===== config.mk =====
export PLATFORM = asap7
export DESIGN_NAME = multi_fault_monitor
export DESIGN_NICKNAME = d
export VERILOG_FILES = /design/src/rtl/fault_mon_pkg.sv /design/src/rtl/fp32_cmp.sv /design/src/rtl/multi_fault_monitor.sv
export SDC_FILE = /design/constraint.sdc
export NUM_CORES = 1
export LEC_CHECK = 0
export ABC_AREA = 1
export BUFFER_PORTS_ARGS = -buffer_cell BUFx2_ASAP7_75t_R
export CAP_MARGIN = 10
export CELL_PAD_IN_SITES_DETAIL_PLACEMENT = 0
export CELL_PAD_IN_SITES_GLOBAL_PLACEMENT = 2
export CORE_AREA = 2 2 28.9 29.1
export CORNER = BC
export CTS_CLUSTER_DIAMETER = 25
export DETAILED_ROUTE_END_ITERATION = 12
export DIE_AREA = 0 0 30.9 31.1
export PLACE_DENSITY = 0.86
export SLEW_MARGIN = 15
export SYNTH_ARGS = -nofsm -noshare
export SYNTH_HDL_FRONTEND = slang
export SYNTH_SLANG_ARGS = --single-unit
export TNS_END_PERCENT = 30

===== constraint.sdc =====
# times in ps, capacitances in fF
create_clock -name clk -period 465 [get_ports clk]
set_input_delay 93 -clock clk [delete_from_list [all_inputs] [get_ports clk]]
set_output_delay 93 -clock clk [all_outputs]
set_load 1 [all_outputs]

===== src/rtl/fault_mon_pkg.sv =====
// Shared types and constants for the multi-channel fault monitor.
// Holds the channel state encoding, handy fp32 literals and the default parameter values.
package fault_mon_pkg;

  typedef enum logic [1:0] {
    ST_NORMAL   = 2'd0,
    ST_WARNING  = 2'd1,
    ST_FAULT    = 2'd2,
    ST_SHUTDOWN = 2'd3
  } ch_state_e;

  localparam logic [31:0] FP_5_0 = 32'h40A0_0000;
  localparam logic [31:0] FP_2_0 = 32'h4000_0000;
  localparam logic [31:0] FP_0_1 = 32'h3DCC_CCCD;

  localparam int DEF_NCH          = 4;
  localparam int DEF_WARN_CNT     = 3;
  localparam int DEF_SHDN_CNT     = 4;
  localparam int DEF_RECOV_CNT    = 8;
  localparam int DEF_AUTO_RECOVER = 0;

  function automatic int max3(input int a, input int b, input int c);
    int m;
    m = (a > b) ? a : b;
    return (m > c) ? m : c;
  endfunction

endpackage


===== src/rtl/fp32_cmp.sv =====
// Combinational IEEE-754 single-precision compare of a against b.
// Signed zeros compare equal; any NaN operand gives unordered with gt=lt=0.
module fp32_cmp (
  input  logic [31:0] a,
  input  logic [31:0] b,
  output logic        gt,
  output logic        lt,
  output logic        unordered
);

  logic        a_nan;
  logic        b_nan;
  logic        both_zero;
  logic [31:0] key_a;
  logic [31:0] key_b;

  assign a_nan     = (&a[30:23]) && (|a[22:0]);
  assign b_nan     = (&b[30:23]) && (|b[22:0]);
  assign both_zero = (a[30:0] == 31'd0) && (b[30:0] == 31'd0);

  // Map sign-magnitude onto a monotonic unsigned key so one compare covers every sign case.
  assign key_a = a[31] ? ~a : {1'b1, a[30:0]};
  assign key_b = b[31] ? ~b : {1'b1, b[30:0]};

  assign unordered = a_nan || b_nan;
  assign gt        = !unordered && !both_zero && (key_a > key_b);
  assign lt        = !unordered && !both_zero && (key_a < key_b);

endmodule


===== src/rtl/multi_fault_monitor.sv =====
// Per-channel fp32 window monitor with NORMAL/WARNING/FAULT/SHUTDOWN escalation,
// registered aggregate flags and first-shutdown channel capture.
//
// state       | meaning
// ------------+------------------------------------------------------------
// ST_NORMAL   | sample inside window, counters idle
// ST_WARNING  | abnormal run started, bad counts toward WARN_CNT
// ST_FAULT    | bad counts toward SHDN_CNT, good counts toward RECOV_CNT
// ST_SHUTDOWN | sticky; left on clear (or RECOV_CNT good samples if AUTO_RECOVER)
module multi_fault_monitor
  import fault_mon_pkg::*;
#(
  parameter int NCH          = DEF_NCH,
  parameter int WARN_CNT     = DEF_WARN_CNT,
  parameter int SHDN_CNT     = DEF_SHDN_CNT,
  parameter int RECOV_CNT    = DEF_RECOV_CNT,
  parameter int AUTO_RECOVER = DEF_AUTO_RECOVER
) (
  input  logic                     clk,
  input  logic                     rst,
  input  logic                     sample_valid,
  input  logic [32*NCH-1:0]        sample,
  input  logic [32*NCH-1:0]        thr_hi,
  input  logic [32*NCH-1:0]        thr_lo,
  input  logic [NCH-1:0]           ch_enable,
  input  logic                     clear,
  output logic                     warning,
  output logic                     fault,
  output logic                     shutdown,
  output logic [2*NCH-1:0]         ch_state,
  output logic [$clog2(NCH)-1:0]   first_ch,
  output logic                     first_valid
);

  localparam int FW = $clog2(NCH);
  localparam int CW = $clog2(max3(WARN_CNT, SHDN_CNT, RECOV_CNT) + 1);

  function automatic logic [CW-1:0] sat_inc(input logic [CW-1:0] v);
    return (&v) ? v : v + CW'(1);
  endfunction

  ch_state_e      st_q   [NCH];
  ch_state_e      st_d   [NCH];
  logic [CW-1:0]  bad_q  [NCH];
  logic [CW-1:0]  bad_d  [NCH];
  logic [CW-1:0]  good_q [NCH];
  logic [CW-1:0]  good_d [NCH];
  logic [NCH-1:0] abn;
  logic [NCH-1:0] ent;
  logic           warn_d, fault_d, shdn_d, fv_d;
  logic [FW-1:0]  first_d;

  for (genvar k = 0; k < NCH; k++) begin : g_cmp
    logic gt_hi, lt_hi, un_hi, gt_lo, lt_lo, un_lo;
    logic ok_hi, ok_lo;

    fp32_cmp u_cmp_hi (
      .a         (sample[32*k +: 32]),
      .b         (thr_hi[32*k +: 32]),
      .gt        (gt_hi),
      .lt        (lt_hi),
      .unordered (un_hi)
    );

    fp32_cmp u_cmp_lo (
      .a         (sample[32*k +: 32]),
      .b         (thr_lo[32*k +: 32]),
      .gt        (gt_lo),
      .lt        (lt_lo),
      .unordered (un_lo)
    );

    // At-limit samples are in range; unordered (NaN) never is.
    assign ok_hi  = lt_hi || !(gt_hi || lt_hi || un_hi);
    assign ok_lo  = gt_lo || !(gt_lo || lt_lo || un_lo);
    assign abn[k] = !(ok_hi && ok_lo);
  end

  always_comb begin
    ent = '0;
    for (int k = 0; k < NCH; k++) begin
      st_d[k]   = st_q[k];
      bad_d[k]  = bad_q[k];
      good_d[k] = good_q[k];
      if (!ch_enable[k]) begin
        st_d[k]   = ST_NORMAL;
        bad_d[k]  = '0;
        good_d[k] = '0;
      end else if (clear && (st_q[k] == ST_SHUTDOWN)) begin
        st_d[k]   = ST_NORMAL;
        bad_d[k]  = '0;
        good_d[k] = '0;
      end else if (sample_valid) begin
        case (st_q[k])
          ST_NORMAL: begin
            if (abn[k]) begin
              st_d[k]  = ST_WARNING;
              bad_d[k] = CW'(1);
            end
          end
          ST_WARNING: begin
            if (!abn[k]) begin
              st_d[k]  = ST_NORMAL;
              bad_d[k] = '0;
            end else if (sat_inc(bad_q[k]) >= CW'(WARN_CNT)) begin
              st_d[k]   = ST_FAULT;
              bad_d[k]  = '0;
              good_d[k] = '0;
            end else begin
              bad_d[k] = sat_inc(bad_q[k]);
            end
          end
          ST_FAULT: begin
            if (abn[k]) begin
              good_d[k] = '0;
              if (sat_inc(bad_q[k]) >= CW'(SHDN_CNT)) begin
                st_d[k]  = ST_SHUTDOWN;
                bad_d[k] = '0;
              end else begin
                bad_d[k] = sat_inc(bad_q[k]);
              end
            end else begin
              bad_d[k] = '0;
              if (sat_inc(good_q[k]) >= CW'(RECOV_CNT)) begin
                st_d[k]   = ST_NORMAL;
                good_d[k] = '0;
              end else begin
                good_d[k] = sat_inc(good_q[k]);
              end
            end
          end
          ST_SHUTDOWN: begin
            if (AUTO_RECOVER != 0) begin
              if (abn[k]) begin
                good_d[k] = '0;
              end else if (sat_inc(good_q[k]) >= CW'(RECOV_CNT)) begin
                st_d[k]   = ST_NORMAL;
                bad_d[k]  = '0;
                good_d[k] = '0;
              end else begin
                good_d[k] = sat_inc(good_q[k]);
              end
            end
          end
          default: st_d[k] = ST_NORMAL;
        endcase
      end
      ent[k] = (st_d[k] == ST_SHUTDOWN) && (st_q[k] != ST_SHUTDOWN);
    end
  end

  always_comb begin
    warn_d  = 1'b0;
    fault_d = 1'b0;
    shdn_d  = 1'b0;
    for (int k = 0; k < NCH; k++) begin
      warn_d  = warn_d  || (st_d[k] == ST_WARNING);
      fault_d = fault_d || (st_d[k] == ST_FAULT);
      shdn_d  = shdn_d  || (st_d[k] == ST_SHUTDOWN);
    end
  end

  // A clear re-arms capture, so an entry on the clearing edge is recorded fresh.
  always_comb begin
    first_d = first_ch;
    fv_d    = first_valid;
    if (clear) begin
      first_d = '0;
      fv_d    = 1'b0;
    end
    if (!fv_d && (|ent)) begin
      fv_d = 1'b1;
      for (int k = NCH - 1; k >= 0; k--) begin
        if (ent[k]) first_d = FW'(k);
      end
    end
  end

  always_ff @(posedge clk or posedge rst) begin
    if (rst) begin
      for (int k = 0; k < NCH; k++) begin
        st_q[k]   <= ST_NORMAL;
        bad_q[k]  <= '0;
        good_q[k] <= '0;
      end
      warning     <= 1'b0;
      fault       <= 1'b0;
      shutdown    <= 1'b0;
      first_ch    <= '0;
      first_valid <= 1'b0;
    end else begin
      for (int k = 0; k < NCH; k++) begin
        st_q[k]   <= st_d[k];
        bad_q[k]  <= bad_d[k];
        good_q[k] <= good_d[k];
      end
      warning     <= warn_d;
      fault       <= fault_d;
      shutdown    <= shdn_d;
      first_ch    <= first_d;
      first_valid <= fv_d;
    end
  end

  always_comb begin
    ch_state = '0;
    for (int k = 0; k < NCH; k++) ch_state[2*k +: 2] = st_q[k];
  end

endmodule


===== asap7_excerpts/config.mk =====
# Some lines of asap7/config.mk
# A value set with ?= is a default, which the design's own settings replace.
export DONT_USE_CELLS          = *x1p*_ASAP7* *xp*_ASAP7*
export DONT_USE_CELLS          += SDF* ICG*
export MIN_ROUTING_LAYER       ?= M2
export MIN_CLK_ROUTING_LAYER   ?= M4
export MAX_ROUTING_LAYER       ?= M7

===== asap7_excerpts/tech.lef =====
# Some lines of asap7/lef/asap7_tech_1x_201209.lef
LAYER M1
  TYPE ROUTING ;
  DIRECTION VERTICAL ;
  PITCH 0.036 ;
  WIDTH 0.018 ;
END M1
LAYER M2
  TYPE ROUTING ;
  DIRECTION HORIZONTAL ;
  WIDTH 0.018 ;
  PITCH 0.045 0.036 ;
END M2
LAYER M3
  TYPE ROUTING ;
  DIRECTION VERTICAL ;
  PITCH 0.036 ;
  WIDTH 0.018 ;
END M3
LAYER M4
  TYPE ROUTING ;
  DIRECTION HORIZONTAL ;
  PITCH 0.048 ;
  WIDTH 0.024 ;
END M4
LAYER M5
  TYPE ROUTING ;
  DIRECTION VERTICAL ;
  PITCH 0.048 ;
  WIDTH 0.024 ;
END M5
LAYER M6
  TYPE ROUTING ;
  DIRECTION HORIZONTAL ;
  PITCH 0.064 ;
  WIDTH 0.032 ;
END M6
LAYER M7
  TYPE ROUTING ;
  DIRECTION VERTICAL ;
  PITCH 0.064 ;
  WIDTH 0.032 ;
  TYPE ROUTING ;
  DIRECTION VERTICAL ;
END M7
# Some lines of asap7/lef/asap7sc7p5t_28_R_1x_220121a.lef
SITE asap7sc7p5t
  CLASS CORE ;
  SIZE 0.054 BY 0.270 ;
END asap7sc7p5t

===== asap7_excerpts/setRC.tcl =====
# Some lines of asap7/setRC.tcl
# Resistance in kohm and capacitance in fF, per um of wire. Final timing uses extracted values instead.
set_layer_rc -layer M2 -resistance 4.62311E-02 -capacitance 1.84542E-01
set_layer_rc -layer M3 -resistance 3.63251E-02 -capacitance 1.53955E-01
set_layer_rc -layer M4 -resistance 2.03083E-02 -capacitance 1.89434E-01
set_layer_rc -layer M5 -resistance 1.93005E-02 -capacitance 1.71593E-01
set_layer_rc -layer M6 -resistance 1.18619E-02 -capacitance 1.76146E-01
set_layer_rc -layer M7 -resistance 1.25311E-02 -capacitance 1.47030E-01
set_wire_rc -signal -resistance 3.23151E-02 -capacitance 1.73323E-01
set_wire_rc -clock -resistance 5.13971E-02 -capacitance 1.44549E-01

===== asap7_excerpts/cells.lib =====
/* An excerpt, not the whole library; the values are those that the flow read. Cells: for some kinds
   of gate, the type with the most total area after synthesis of run 1. It also covers part of the
   worst setup path after synthesis of run 1. Delay tables are given for some arcs of that path, cut
   to the rows and columns near its slews and loads. Where several tables fit an arc's edges, the
   slowest sets its delay; tables that set no delay on this path are left out. Units and nominal
   conditions, the same in each file, are given once. Everything else is left out. */
/* asap7/lib/NLDM/asap7sc7p5t_INVBUF_RVT_FF_nldm_220122.lib.gz */
library (asap7sc7p5t_INVBUF_RVT_FF_nldm_211120) {
  delay_model : table_lookup;
  capacitive_load_unit (1,ff);
  leakage_power_unit : "1pW";
  time_unit : "1ps";
  voltage_unit : "1V";
  nom_temperature : 0;
  nom_voltage : 0.77;
  operating_conditions (PVT_0P77V_0C) {
    process : 1;
    temperature : 0;
    voltage : 0.77;
  }
  lu_table_template (delay_template_7x7_x1) {
    variable_1 : input_net_transition;
    variable_2 : total_output_net_capacitance;
  }
  cell (BUFx3_ASAP7_75t_R) {
    area : 0.08748;
    pin (Y) {
      direction : output;
      function : "A";
      timing () {
        related_pin : "A";
        timing_sense : positive_unate;
        timing_type : combinational;
        cell_fall (delay_template_7x7_x1) {
          index_1 ("5, 10, 20");
          index_2 ("2.88, 5.76");
          values ( \
            "13.7857, 16.5021", \
            "15.4008, 18.1104", \
            "18.4813, 21.196" \
          );
        }
      }
    }
    pin (A) {
      direction : input;
      capacitance : 0.693513;
    }
  }
  cell (INVx1_ASAP7_75t_R) {
    area : 0.04374;
    leakage_power () {
      value : 32.6162;
    }
    pin (Y) {
      direction : output;
      function : "!A";
      timing () {
        related_pin : "A";
        timing_sense : negative_unate;
        timing_type : combinational;
        cell_fall (delay_template_7x7_x1) {
          index_1 ("10, 20, 40");
          index_2 ("0.72, 1.44, 2.88");
          values ( \
            "5.91043, 7.93671, 11.3697", \
            "7.4414, 10.1602, 14.3589", \
            "9.35102, 13.0167, 18.6943" \
          );
        }
      }
    }
    pin (A) {
      direction : input;
      capacitance : 0.683716;
    }
  }
}
/* asap7/lib/NLDM/asap7sc7p5t_OA_RVT_FF_nldm_211120.lib.gz */
library (asap7sc7p5t_OA_RVT_FF_nldm_211120) {
  lu_table_template (delay_template_7x7_x1) {
    variable_1 : input_net_transition;
    variable_2 : total_output_net_capacitance;
  }
  cell (OAI21x1_ASAP7_75t_R) {
    area : 0.11664;
    pin (Y) {
      direction : output;
      function : "(!A1 * !A2) + (!B)";
      timing () {
        related_pin : "B";
        timing_sense : negative_unate;
        timing_type : combinational;
        when : "(!A1 * A2)";
        cell_rise (delay_template_7x7_x1) {
          index_1 ("10, 20, 40");
          index_2 ("0.72, 1.44, 2.88");
          values ( \
            "5.77036, 7.0775, 9.24196", \
            "7.50921, 9.28714, 12.1151", \
            "9.86958, 12.2873, 16.1448" \
          );
        }
      }
    }
    pin (A1) {
      direction : input;
      capacitance : 1.23921;
    }
    pin (A2) {
      direction : input;
      capacitance : 1.07892;
    }
    pin (B) {
      direction : input;
      capacitance : 1.37889;
    }
  }
}
/* asap7/lib/NLDM/asap7sc7p5t_SIMPLE_RVT_FF_nldm_211120.lib.gz */
library (asap7sc7p5t_SIMPLE_RVT_FF_nldm_250407) {
  lu_table_template (delay_template_7x7) {
    variable_1 : input_net_transition;
    variable_2 : total_output_net_capacitance;
  }
  cell (NAND2x1_ASAP7_75t_R) {
    area : 0.08748;
    cell_leakage_power : 73.0228;
    leakage_power () {
      value : 73.0228;
    }
    pin (Y) {
      direction : output;
      function : "(!A) + (!B)";
      timing () {
        related_pin : "B";
        timing_sense : negative_unate;
        timing_type : combinational;
        cell_fall (delay_template_7x7) {
          index_1 ("10, 20, 40, 80");
          index_2 ("0.72, 1.44, 2.88");
          values ( \
            "6.2146, 8.04685, 11.0664", \
            "7.52647, 9.95867, 13.8238", \
            "9.01385, 12.2779, 17.3905", \
            "10.4924, 14.7092, 21.5665" \
          );
        }
      }
    }
    pin (A) {
      direction : input;
      capacitance : 1.07898;
    }
    pin (B) {
      direction : input;
      capacitance : 1.08055;
    }
  }
  cell (NOR2x1_ASAP7_75t_R) {
    area : 0.08748;
    cell_leakage_power : 45.8729;
    leakage_power () {
      value : 45.8729;
    }
    pin (Y) {
      direction : output;
      function : "(!A * !B)";
    }
    pin (A) {
      direction : input;
      capacitance : 1.08944;
    }
    pin (B) {
      direction : input;
      capacitance : 1.10419;
    }
  }
  cell (NOR2x2_ASAP7_75t_R) {
    area : 0.1458;
    pin (Y) {
      direction : output;
      function : "(!A * !B)";
      timing () {
        related_pin : "A";
        timing_sense : negative_unate;
        timing_type : combinational;
        cell_rise (delay_template_7x7) {
          index_1 ("10, 20, 40");
          index_2 ("2.88, 5.76, 11.52");
          values ( \
            "10.0268, 13.8147, 21.2859", \
            "11.9701, 16.1739, 23.7155", \
            "14.6001, 19.6314, 28.2149" \
          );
        }
      }
    }
    pin (A) {
      direction : input;
      capacitance : 2.10831;
    }
    pin (B) {
      direction : input;
      capacitance : 2.22658;
    }
  }
  cell (XOR2x2_ASAP7_75t_R) {
    area : 0.16038;
    cell_leakage_power : 157.72;
    leakage_power () {
      value : 157.72;
    }
    pin (Y) {
      direction : output;
      function : "(A * !B) + (!A * B)";
      timing () {
        related_pin : "A";
        timing_sense : non_unate;
        timing_type : combinational;
        cell_rise (delay_template_7x7) {
          index_1 ("10, 20");
          index_2 ("1.44, 2.88");
          values ( \
            "24.9618, 27.5928", \
            "27.5547, 30.1879" \
          );
        }
      }
    }
    pin (A) {
      direction : input;
      capacitance : 0.995826;
    }
    pin (B) {
      direction : input;
      capacitance : 1.08174;
    }
  }
}
/* asap7/lib/NLDM/asap7sc7p5t_SEQ_RVT_FF_nldm_220123.lib */
library (asap7sc7p5t_SEQ_RVT_FF_nldm_220123) {
  cell (DFFASRHQNx1_ASAP7_75t_R) {
    area : 0.37908;
    leakage_power () {
      value : 190.671;
    }
    pin (QN) {
      direction : output;
      function : "IQN";
    }
    pin (CLK) {
      direction : input;
      capacitance : 0.503152;
    }
    pin (D) {
      direction : input;
      capacitance : 0.623429;
    }
    pin (RESETN) {
      direction : input;
      capacitance : 0.802909;
    }
    pin (SETN) {
      direction : input;
      capacitance : 1.16446;
    }
    ff (IQN,IQNN) {
      clear : "!SETN";
      clocked_on : "CLK";
      next_state : "!D";
      preset : "!RESETN";
    }
  }
}

; Use of the excerpt's cells after synthesis of run 1
[synth_cells_by_type]
columns = cell, count, area_um2
row1 = XOR2x2, 382, 61.265
row2 = NOR2x1, 347, 30.356
row3 = NAND2x1, 318, 27.819
row4 = DFFASRHQNx1, 34, 12.889
row5 = INVx1, 249, 10.891
row6 = OAI21x1, 85, 9.914
row7 = BUFx3, 23, 2.012
row8 = NOR2x2, 2, 0.292
row9 = types not in the excerpt (32), 820, 102.206
row10 = all cells, 2260, 257.643

; Worst setup path after synthesis of run 1, arc by arc
; OpenSTA, ideal clock, no wires.
[synth_path_start]
kind = input to register
port_arrival_ps = 93.0
[synth_path_arcs]
columns = cell, pins, edge_in_out, input_slew_ps, fanout, load_cap_fF, cell_delay_ps
row1 = BUFx3, A -> Y, fall -> fall, 0.0, 5, 5.07, 14.2
row2 = BUFx6f, A -> Y, fall -> fall, 11.6, 10, 10.72, 17.9
row3 = XOR2x2, A -> Y, fall -> rise, 12.6, 1, 1.08, 25.0
row4 = XOR2x2, B -> Y, rise -> rise, 8.0, 2, 2.34, 26.4
row5 = NOR2x1, B -> Y, rise -> fall, 11.7, 1, 1.05, 8.3
row6 = NAND2x1, A -> Y, fall -> rise, 9.9, 2, 2.67, 14.7
row7 = NOR3x1, A -> Y, rise -> fall, 21.3, 2, 2.32, 15.3
row8 = NAND2x1, B -> Y, fall -> rise, 21.4, 2, 1.92, 14.6
row9 = INVx1, A -> Y, rise -> fall, 17.3, 1, 1.38, 9.3
row10 = OAI21x1, B -> Y, fall -> rise, 11.2, 1, 1.09, 6.7
row11 = AOI21x1, A2 -> Y, rise -> fall, 13.1, 3, 3.90, 14.1
row12 = NOR2x2, A -> Y, fall -> rise, 22.8, 4, 2.92, 12.4
row13 = AOI21x1, A2 -> Y, rise -> fall, 16.2, 5, 3.93, 14.8
row14 = NAND3x1, C -> Y, fall -> rise, 23.9, 2, 2.06, 20.9
row15 = OAI21x1, B -> Y, rise -> fall, 24.9, 3, 2.81, 16.1
row16 = OAI21x1, A2 -> Y, fall -> rise, 20.6, 2, 2.32, 15.3
row17 = NAND2x1, B -> Y, rise -> fall, 21.5, 1, 1.38, 9.9
row18 = OAI21x1, B -> Y, fall -> rise, 12.9, 1, 0.62, 6.1
[synth_capture]
t_arrival_ps = 355.0
t_required_ps = 449.8
path_slack_ps = 94.8

==> results of run 1 <==
## cell families (layout without fill, tap and decap cells)
kind of cell / after synthesis / count (layout) / share of synthesized area [%]
AND/OR/NAND/NOR: 956 / 956 / 34.7
XOR/XNOR: 606 / 606 / 37.8
buffers and inverters: 309 / 689 / 6.65
AO/OA/AOI/OAI: 301 / 301 / 13.1
adder cells (fa/ha/maj): 53 / 53 / 2.70
flip-flops: 34 / 34 / 5.00
other: 1 / 34 / 0.0170
## sequential cells by signal, summed over array words and instances, names as in the netlist
name and cells:
bad_q 8, first_ch 2, shutdown 1, good_q 12, ch_state 8, first_valid 1
warning 1, fault 1
## layout by cell type, fill, tap and decap left out, drive strengths merged, types with 35 or more instances in the layout
cell   instances
OAI21         85
INV          253
BUF          436
AND4          35
OR4           56
OR2           35
NOR2         349
XOR2         387
AO21          56
AOI21         86
MAJ           53
AND2          52
AND3          35
NAND2        321
XNOR2        219
## final timing paths
| check | start | endpoint | slack (ps) | cells after the start |
|---|---|---|---|---|
| max | thr_hi[127] | first_ch[0]$_DFF_PP0_ | 75 | 19 |
| min | good_q[14]$_DFFE_PP0P_ | good_q[14]$_DFFE_PP0P_ | 40 | 1 |
| max reg2reg | ch_state[0]$_DFF_PP0_ | first_ch[0]$_DFF_PP0_ | 192 | 13 |
| min reg2reg | good_q[14]$_DFFE_PP0P_ | good_q[14]$_DFFE_PP0P_ | 40 | 1 |
| max in group asynchronous | rst | bad_q[8]$_DFFE_PP0P_ | 317 | 2 |
| min in group asynchronous | rst | bad_q[1]$_DFFE_PP0P_ | 110 | 2 |
## per-layer routing
| metal | vias up | track usage (%) | wire length, um |
|---|---|---|---|
| M1 | 7950 | - | - |
| M2 | 10500 | 17.0 | 2550 |
| M3 | 821 | 15.4 | 2960 |
| M4 | 250 | 2.40 | 488 |
| M5 | 4 | 2.69 | 408 |
| M6 | 0 | 0 | 0 |
| M7 | - | 0 | 0 |
## final cells by class
type	instances	area [um2]	share of cell area, %
multi-input cells	1916	228	77.4
tie cells	34	1.49	0.506
inverters	252	11.1	3.76
flip-flops and latches	34	12.9	4.38
clock inverters	1	0.0729	0.0248
repair buffers	429	32.5	11.0
clock buffers	7	1.34	0.456
well taps	248	7.23	2.46
## through the flow
step                power (W)  area [um2]  setup slack [ps]  utilization (%)
floorplan             0.00118         259              94.8                -
global placement      0.00136         293              38.0             40.8
detailed placement    0.00137         293              37.2             40.8
CTS                   0.00150         294              75.6             41.0
global route          0.00155         294              62.6             41.0
finish                0.00149         294              74.8             41.0
## critical path, delay by kind of cell
| family | cells | cell delay (ps) |
|---|---|---|
| simple gates | 7 | 87 |
| buf+inv | 3 | 58 |
| xor+xnor | 2 | 64 |
| compound gates | 7 | 96 |
## power breakdown
| part | leakage [nW] | switching, W | internal, W |
|---|---|---|---|
| Clock | 1.27 | 0.0000436 | 0.0000785 |
| Sequential | 3.63 | 0.0000154 | 0.0000915 |
| Combinational | 205 | 0.000616 | 0.000644 |
| Total | 210 | 0.000675 | 0.000814 |
==> reports/qor.txt, run 1 <==
Outcome -> finished, final reports clean
Placement Rows -> 99
Worst setup SP type -> input pin
Synth Instances -> 2,260
Top fanout value on the critical path -> 29
Area contributors post-synth -> XOR2x2, XNOR2x2, NOR2x1
RSZ-0062 raised after global routing -> no
Post-DP HPWL -> 5850 um
Slowest CP cell -> XOR2x2
Filler Cell Count -> 3,785
Fraction of layout cells with a size suffix above 1 -> 45.9%
Initial Util -> 35.9%
Worst Max-Slew Pin Slew -> 221 ps
Total Nets Final -> 3,064
Detailed Routing Iterations Pass 1 -> 4
TritonCTS Sinks -> 34
Worst Path Required -> 496 ps
Hold slack final -> 40.3 ps
Library cells used by synthesis -> 40
Core ar. -> 717 um2
Die area -> 961 um2
Area added between synthesis and finish -> 14.2%
Crit Path Class -> in2reg
#FFs+latches synth -> 34
Max stage delay on crit path -> 37 ps
Clock skew -> 1.97 ps
Sequential element share of the synthesized area -> 5.00%
Synth top area share -> 23.8%
H-tree levels -> 2
Max IR drop VDD -> 1840 uV
Post-CTS setup buffer count -> 0
Crit path DAT -> 421 ps
DRC errors left -> 0
Top post-synthesis cells by count -> XOR2x2, NOR2x1, NAND2x1
Chip Width -> 30.9 um
Hold_buf cts -> 0
Cell Chain, Critical Path -> BUFx2 -> BUFx6f -> XOR2x2 -> XOR2x2 -> NOR2x1 -> NAND2x2 -> NOR2x2 -> INVx2 -> NOR2x1 -> AOI21x1 -> OAI21x1 -> NAND2x2 -> OAI21x1 -> AOI21x1 -> NAND2x2 -> OAI21x1 -> OAI21x1 -> NAND2x1 -> OAI21x1
Routed vias -> 19,500
Clk slew on worst S/H paths -> 12 ps
Overflow after GRT -> 0
Port Buf Inserts -> 405
Drt initial violations -> 189
Die Ht -> 31.1 um
Yosys top cell by area -> XOR2x2
Routability congestion estimate -> 0.566
Fin crit period -> 390 ps
Most used cell, CP -> OAI21x1
Max-slew violations -> 0
Final ANT Viol Nets -> 0
Placed Cells -> 2,913
Fin cells -> 2,921
Count leader, synth -> XOR2x2
Fmax -> 2560 MHz
Routed len/inst -> 2.19 um
Ant. Diodes -> 0
Largest net degree at the start of global routing -> 36
Final Hold Viols -> 0
I/O pin count -> 406
Final cycle utilization of the critical path -> 83.9%
Avg Cell Area, Syn -> 0.114 um2
Mapped Area -> 258 um2
Gr usage total -> 7.70%
Max_cap viols -> 0
Setup-violating endpoint count in the final report -> 0
Num CTS Buffers -> 5
Worst-Skew Late Latency -> 37 ps
Max-slew headroom -> 30.9%
Post-cts resize count -> 0
Setup crit end kind -> register
Top_reg_cell synth -> DFFASRHQNx1
Post-synth ARST share -> 100%
Pwr per Cell Area -> 5060 mW/mm2
Clock Path Buffers -> 2
First-pass GRT wire length -> 9710 um
Vias per cell -> 6.68
Vias in the first global route -> 18,700
Hold Crit Class -> reg2reg
Setup_tns -> 0 ps
Ys Warns -> 1
Drt total wl -> 6400 um
Leakage -> 210 nW
CTS tree -> done
CTS root buffer -> BUFx8
No activity file was read; power rests on OpenSTA's default activity.
==> run 2, diff against run 1 <==
==> constraint.sdc (replaced) <==
# times in ps, capacitances in fF
create_clock -name clk -period 360 [get_ports clk]
set_input_delay 72 -clock clk [delete_from_list [all_inputs] [get_ports clk]]
set_output_delay 72 -clock clk [all_outputs]
set_load 1 [all_outputs]
==> run 2 against run 1 <==
  * Register-to-register slack got worse by 92 ps
  * Die area unchanged
  * Largest cell class unchanged
  * Clock skew decreased by 0.32 ps
==> reports/qor.txt, run 2 (synthesized netlist as in run 1, its figures left out) <==
Outcome -> finished, final reports clean
Die Ht -> 31.1 um
Drt total wl -> 6570 um
Flop pwr share -> 6.8%
Fmax -> 2980 MHz
DRC errors left -> 0
Initial Util -> 35.9%
Core ar. -> 717 um2
TritonCTS Sinks -> 34
Total Nets Final -> 3,249
Vias per cell -> 6.50
Clock power frac -> 7.3%
Hold slack final -> 39.9 ps
Max_cap viols -> 0
Hold path cells -> 1
Setup crit end kind -> register
Clock skew -> 1.64 ps
Switching Share -> 43.9%
Clk slew on worst S/H paths -> 11 ps
CTS tree -> done
Fin cells -> 3,106
Largest net degree at the start of global routing -> 35
I/O pin count -> 406
Worst Max-Slew Pin Slew -> 222 ps
Max-slew violations -> 0
Wire length on M3 -> 3160 um
Port Buf Inserts -> 405
Max-slew headroom -> 30.7%
Pwr per Cell Area -> 6540 mW/mm2
R2r endpoint -> first_ch[0]$_DFF_PP0_
Drt initial violations -> 214
WL M4 -> 517 um
Max FFs per register -> 12
Crit Path Class -> in2reg
Worst setup SP type -> input pin
Ant. Diodes -> 0
Filler Cell Count -> 3,823
Final ANT Viol Nets -> 0
Placed Cells -> 3,098
RSZ-0062 raised after global routing -> no
Post-CTS setup buffer count -> 0
Fraction of layout cells with a size suffix above 1 -> 49.4%
Most frequent cells in the layout -> BUFx2, XOR2x2, NOR2x1
Overall Power -> 0.00204 W
H-tree levels -> 2
Gr usage total -> 8.00%
Post-DP HPWL -> 6100 um
Cell Chain, Critical Path -> BUFx2 -> BUFx6f -> XOR2x2 -> NAND2x1 -> NAND2x1 -> NOR2x1 -> NAND2x1 -> INVx1 -> NAND2x1 -> NOR2x1 -> AOI21x1 -> OAI21x1 -> NAND2x2 -> OAI21x1 -> AOI21x1 -> NAND2x2 -> OAI21x1 -> OAI21x1 -> NAND2x1 -> OAI21x1
Routed vias -> 20,200
Top fanout value on the critical path -> 20
First-pass GRT wire length -> 10,100 um
Setup-violating endpoint count in the final report -> 0
Max IR drop VDD -> 2360 uV
Logic pwr share -> 85.9%
Worst Path Required -> 391 ps
Worst-Skew Late Latency -> 36 ps
Routed len/inst -> 2.12 um
Num CTS Buffers -> 5
P_int -> 0.00114 W
Max stage delay on crit path -> 35 ps
Fin crit period -> 335 ps
Area added between synthesis and finish -> 20.8%
Crit path DAT -> 366 ps
Detailed Routing Iterations Pass 1 -> 4
CTS root buffer -> BUFx8
Clock Path Buffers -> 2
Overflow after GRT -> 0
Most common cell after layout, fill and taps aside -> BUFx2
M2 Wirelength -> 2510 um
Hold Path End -> good_q[14]$_DFFE_PP0P_
Final cycle utilization of the critical path -> 93.1%
R2R Setup Slk -> 100 ps
Leakage -> 223 nW
Top reg by flops -> good_q
Chip Width -> 30.9 um
Post-cts resize count -> 0
Worst r2r src -> ch_state[0]$_DFF_PP0_
Worst R2R Path Depth -> 13
Hold Crit Class -> reg2reg
Net Switching -> 0.000893 W
Placement Rows -> 99
Die area -> 961 um2
Routability congestion estimate -> 0.575
Vias in the first global route -> 19,800
HP Start -> good_q[14]$_DFFE_PP0P_
Post-layout util -> 43.4%
Final Hold Viols -> 0
Slowest CP cell -> XOR2x2
Hold_buf cts -> 0
## run 2: worst max-delay path by stage
stage | slack (ps) | startpoint | depth (start not counted) | to
2_1_floorplan | 11 | thr_hi[95] | 18 | first_ch[0]$_DFF_PP0_
3_3_place_gp | -10 | sample[95] | 18 | first_ch[0]$_DFF_PP0_
3_5_place_dp | -10 | sample[95] | 17 | bad_q[5]$_DFFE_PP0P_
4_1_cts | 28 | sample[127] | 19 | first_ch[0]$_DFF_PP0_
5_1_grt | 11 | sample[127] | 19 | first_ch[0]$_DFF_PP0_
6_report | 25 | sample[127] | 20 | first_ch[0]$_DFF_PP0_
## run 2: per-stage QoR
| step | cell area, um2 | worst slack (ps) | TNS, ps |
|---|---|---|---|
| after global routing | 311 | 10.6 | 0 |
| after global placement | 310 | -10.3 | -41.9 |
| after detailed placement | 310 | -10.2 | -73.4 |
| after CTS | 311 | 28.5 | 0 |
| after floorplan | 259 | 10.8 | 0 |
| final | 311 | 24.9 | 0 |
## run 2: power groups by stage
stage / logic (W) / registers [W] / clock network [W]
after floorplan: 0.00139 / 0.000136 / 0
after global placement: 0.00174 / 0.000140 / 0
after detailed placement: 0.00175 / 0.000140 / 0
after CTS: 0.00176 / 0.000139 / 0.000151
after global routing: 0.00182 / 0.000140 / 0.000155
final: 0.00175 / 0.000138 / 0.000149
## run 2: final cells by class
class	instances	area [um2]	share of cell area [%]
flip-flops and latches	34	12.9	4.14
tie cells	34	1.49	0.478
multi-input cells	1916	228	73.1
clock buffers	8	1.36	0.436
inverters	252	11.1	3.56
repair buffers	614	49.6	15.9
well taps	248	7.23	2.32
## run 2: metal layers
metal | GRT usage (%) | share of wire (%)
M3 | 16.7 | 48
M5 | 2.51 | 5.9
M2 | 17.1 | 38
M6 | 0 | 0
M7 | 0 | 0
M4 | 2.45 | 7.9
## run 2: critical path: cells and delay by family
kind | cells | cell delay [ps]
buf+inv | 3 | 44
compound gates | 7 | 91
simple gates | 9 | 106
xor+xnor | 1 | 35
==> run 3, diff against run 2 <==
--- a/config.mk
+++ b/config.mk
@@ -6,18 +6,20 @@
 export NUM_CORES = 1
 export LEC_CHECK = 0
 export ABC_AREA = 1
-export BUFFER_PORTS_ARGS = -buffer_cell BUFx2_ASAP7_75t_R
+export BUFFER_PORTS_ARGS = -buffer_cell BUFx4_ASAP7_75t_R
 export CAP_MARGIN = 10
 export CELL_PAD_IN_SITES_DETAIL_PLACEMENT = 0
 export CELL_PAD_IN_SITES_GLOBAL_PLACEMENT = 2
-export CORE_AREA = 2 2 28.9 29.1
+export CORE_AREA = 2 2 32.2 32.4
 export CORNER = BC
 export CTS_CLUSTER_DIAMETER = 25
 export DETAILED_ROUTE_END_ITERATION = 12
-export DIE_AREA = 0 0 30.9 31.1
-export PLACE_DENSITY = 0.86
+export DIE_AREA = 0 0 34.2 34.4
+export PLACE_DENSITY = 0.87
 export SLEW_MARGIN = 15
 export SYNTH_ARGS = -nofsm -noshare
 export SYNTH_HDL_FRONTEND = slang
+export SYNTH_HIERARCHICAL = 1
+export SYNTH_MINIMUM_KEEP_SIZE = 0
 export SYNTH_SLANG_ARGS = --single-unit
 export TNS_END_PERCENT = 30
==> run 3 against run 2 <==
  * Clock power hardly changed
  * Synthesized cell count up 31%
  * Maximum frequency down 4.1%
  * Sequential cell count unchanged
  * Cell area grew 34%
  * Die area grew 22%
  * Area after synthesis rose by 33%
  * Power increased by 30%
==> reports/qor.txt, run 3 <==
Outcome -> finished, final reports clean
Wire length on M3 -> 3630 um
Routed len/inst -> 1.90 um
Top reg by flops -> good_q
Clock power frac -> 5.6%
Synth top area share -> 14.6%
Detailed Routing Iterations Pass 1 -> 4
Top fanout value on the critical path -> 12
Crit path DAT -> 372 ps
Switching Share -> 46.7%
DRC errors left -> 0
Max FFs per register -> 12
H-tree levels -> 2
Hold_buf cts -> 0
Hold slack final -> 51.1 ps
Reg area -> 12.9 um2
Max IR drop VDD -> 2070 uV
Clk slew on worst S/H paths -> 11 ps
I/O pin count -> 406
Fin crit period -> 349 ps
Synth Instances -> 2,954
Routed vias -> 24,300
Fmax -> 2860 MHz
Port Buf Inserts -> 405
Setup-violating endpoint count in the final report -> 0
Clock skew -> 2.23 ps
Top_reg_cell synth -> DFFASRHQNx1
Num CTS Buffers -> 5
Overflow after GRT -> 0
Final ANT Viol Nets -> 0
Final Hold Viols -> 0
Most common cell after layout, fill and taps aside -> NOR2x1
Flop pwr share -> 5.0%
WL M4 -> 607 um
TritonCTS Sinks -> 34
Placed cell area -> 414 um2
Post-DP HPWL -> 7170 um
Initial Util -> 37.6%
Chip Width -> 34.2 um
Leakage -> 299 nW
Worst Max-Slew Pin Slew -> 220 ps
Yosys top cell by area -> NOR2x1
Final cycle utilization of the critical path -> 97.0%
Placed Cells -> 3,998
Final Instance Area -> 417 um2
Fin cells -> 4,012
Clock Path Buffers -> 2
Crit Path Class -> in2reg
Avg Cell Area, Syn -> 0.116 um2
Worst Path Required -> 382 ps
Largest net degree at the start of global routing -> 35
Sequential element share of the synthesized area -> 3.76%
Max_cap viols -> 0
Vias per cell -> 6.07
CTS tree -> done
Drt initial violations -> 216
Post-synth ARST share -> 100%
Vias in the first global route -> 23,500
Logic pwr share -> 89.4%
Most frequent cells in the layout -> NOR2x1, NAND2x1, BUFx4
Gr usage total -> 7.70%
Ant. Diodes -> 0
Worst-Skew Late Latency -> 37 ps
Ys Warns -> 40
Core ar. -> 911 um2
Top post-synthesis cells by count -> NOR2x1, NAND2x1, INVx1
Die Ht -> 34.4 um
Filler Cell Count -> 5,022
Footprint of the multi-input gates -> 295 um2
First-pass GRT wire length -> 11,900 um
M2 Wirelength -> 2970 um
Routability congestion estimate -> 0.584
Setup crit end kind -> register
Area contributors post-synth -> NOR2x1, XOR2x2, XOR2x1
Max-slew headroom -> 31.1%
Pwr per Cell Area -> 6360 mW/mm2
Area added between synthesis and finish -> 21.6%
Die area -> 0.00118 mm2
RSZ-0062 raised after global routing -> yes
Worst setup SP type -> input pin
Mapped Area -> 343 um2
Max-slew violations -> 0
Hold Crit Class -> reg2reg
CTS root buffer -> BUFx8
Net Switching -> 0.00124 W
P_int -> 0.00141 W
Placement Rows -> 112
Total Nets Final -> 4,122
#FFs+latches synth -> 34
Count leader, synth -> NOR2x1
Library cells used by synthesis -> 41
Drt total wl -> 7640 um
Fraction of layout cells with a size suffix above 1 -> 40.7%
-- run 3: cell families (layout without fill, tap and decap cells) --
logic type / Yosys count / in the layout / synth area share (%)
fa+ha+maj: 8 / 8 / 0.306
flops: 34 / 34 / 3.76
simple gates: 1340 / 1340 / 37.3
xor+xnor: 736 / 736 / 35.7
compound gates: 384 / 384 / 12.8
buf+inv: 451 / 1195 / 10.1
other cells: 1 / 34 / 0.0128
-- run 3: path summary, 6_finish.rpt --
kind	end	slack, ps	from	depth (start not counted)
worst min-delay path	good_q[13]$_DFFE_PP0P_	51	good_q[13]$_DFFE_PP0P_	2
worst max register to register	first_ch[0]$_DFF_PP0_	133	ch_state[0]$_DFF_PP0_	10
max in group asynchronous	good_q[12]$_DFFE_PP0P_	227	rst	2
worst max-delay path	first_ch[0]$_DFF_PP0_	11	thr_lo[127]	20
worst min register to register	good_q[13]$_DFFE_PP0P_	51	good_q[13]$_DFFE_PP0P_	2
min in group asynchronous	good_q[9]$_DFFE_PP0P_	97	rst	2
-- run 3: per-layer routing --
| layer | GRT usage (%) | up-vias |
|---|---|---|
| M6 | 0 | 0 |
| M1 | - | 10100 |
| M5 | 2.54 | 2 |
| M4 | 2.33 | 249 |
| M3 | 15.6 | 882 |
| M7 | 0 | - |
| M2 | 16.9 | 13100 |
-- run 3: layout make-up --
cell class / count / share of cell area (%)
inverters: 381 / 4.10
clock buffers: 8 / 0.325
flip-flops and latches: 34 / 3.09
well taps: 281 / 1.97
multi-input cells: 2468 / 70.8
tie cells: 34 / 0.357
repair buffers: 806 / 19.3
-- run 3: critical path: stages --
cell and delay [ps]:
BUFx4 23, BUFx3 26, XOR2x2 29, XOR2x2 20, NAND2x1 13, NOR2x1 15
AOI21x1 14, INVx1 9, OAI21x1 11, AOI21x1 7, INVx1 9, OAI21x1 11
NAND2x2 17, AOI21x1 10, AOI21x1 15, NAND3x1 15, BUFx3 17, AOI21x1 9
OAI21x1 9, OAI21x1 9
-- run 3: repair_timing --
action                     CTS  global route
pin swaps                    0            15
gates resized for setup      1            23
gates cloned                 0             1
setup buffers                0             5
setup endpoints to repair    1             7
-- run 3: per-stage QoR --
step | utilization (%) | setup TNS, ps | worst slack, ps | total power [W]
5_1_grt | 45.8 | -0.921 | -0.921 | 0.00277
2_1_floorplan | - | 0 | 4.08 | 0.00197
6_report | 45.8 | 0 | 10.7 | 0.00265
4_1_cts | 45.5 | 0 | 5.46 | 0.00266
3_3_place_gp | 45.4 | -555 | -37.8 | 0.00250
3_5_place_dp | 45.4 | -591 | -40.1 | 0.00251
-- run 3: power by group through the flow --
stage / sequential (W) / clock, W / combinational, W
after floorplan: 0.000128 / 0 / 0.00184
after global placement: 0.000136 / 0 / 0.00236
after detailed placement: 0.000136 / 0 / 0.00237
after CTS: 0.000134 / 0.000151 / 0.00238
after global routing: 0.000135 / 0.000157 / 0.00248
final: 0.000134 / 0.000149 / 0.00237
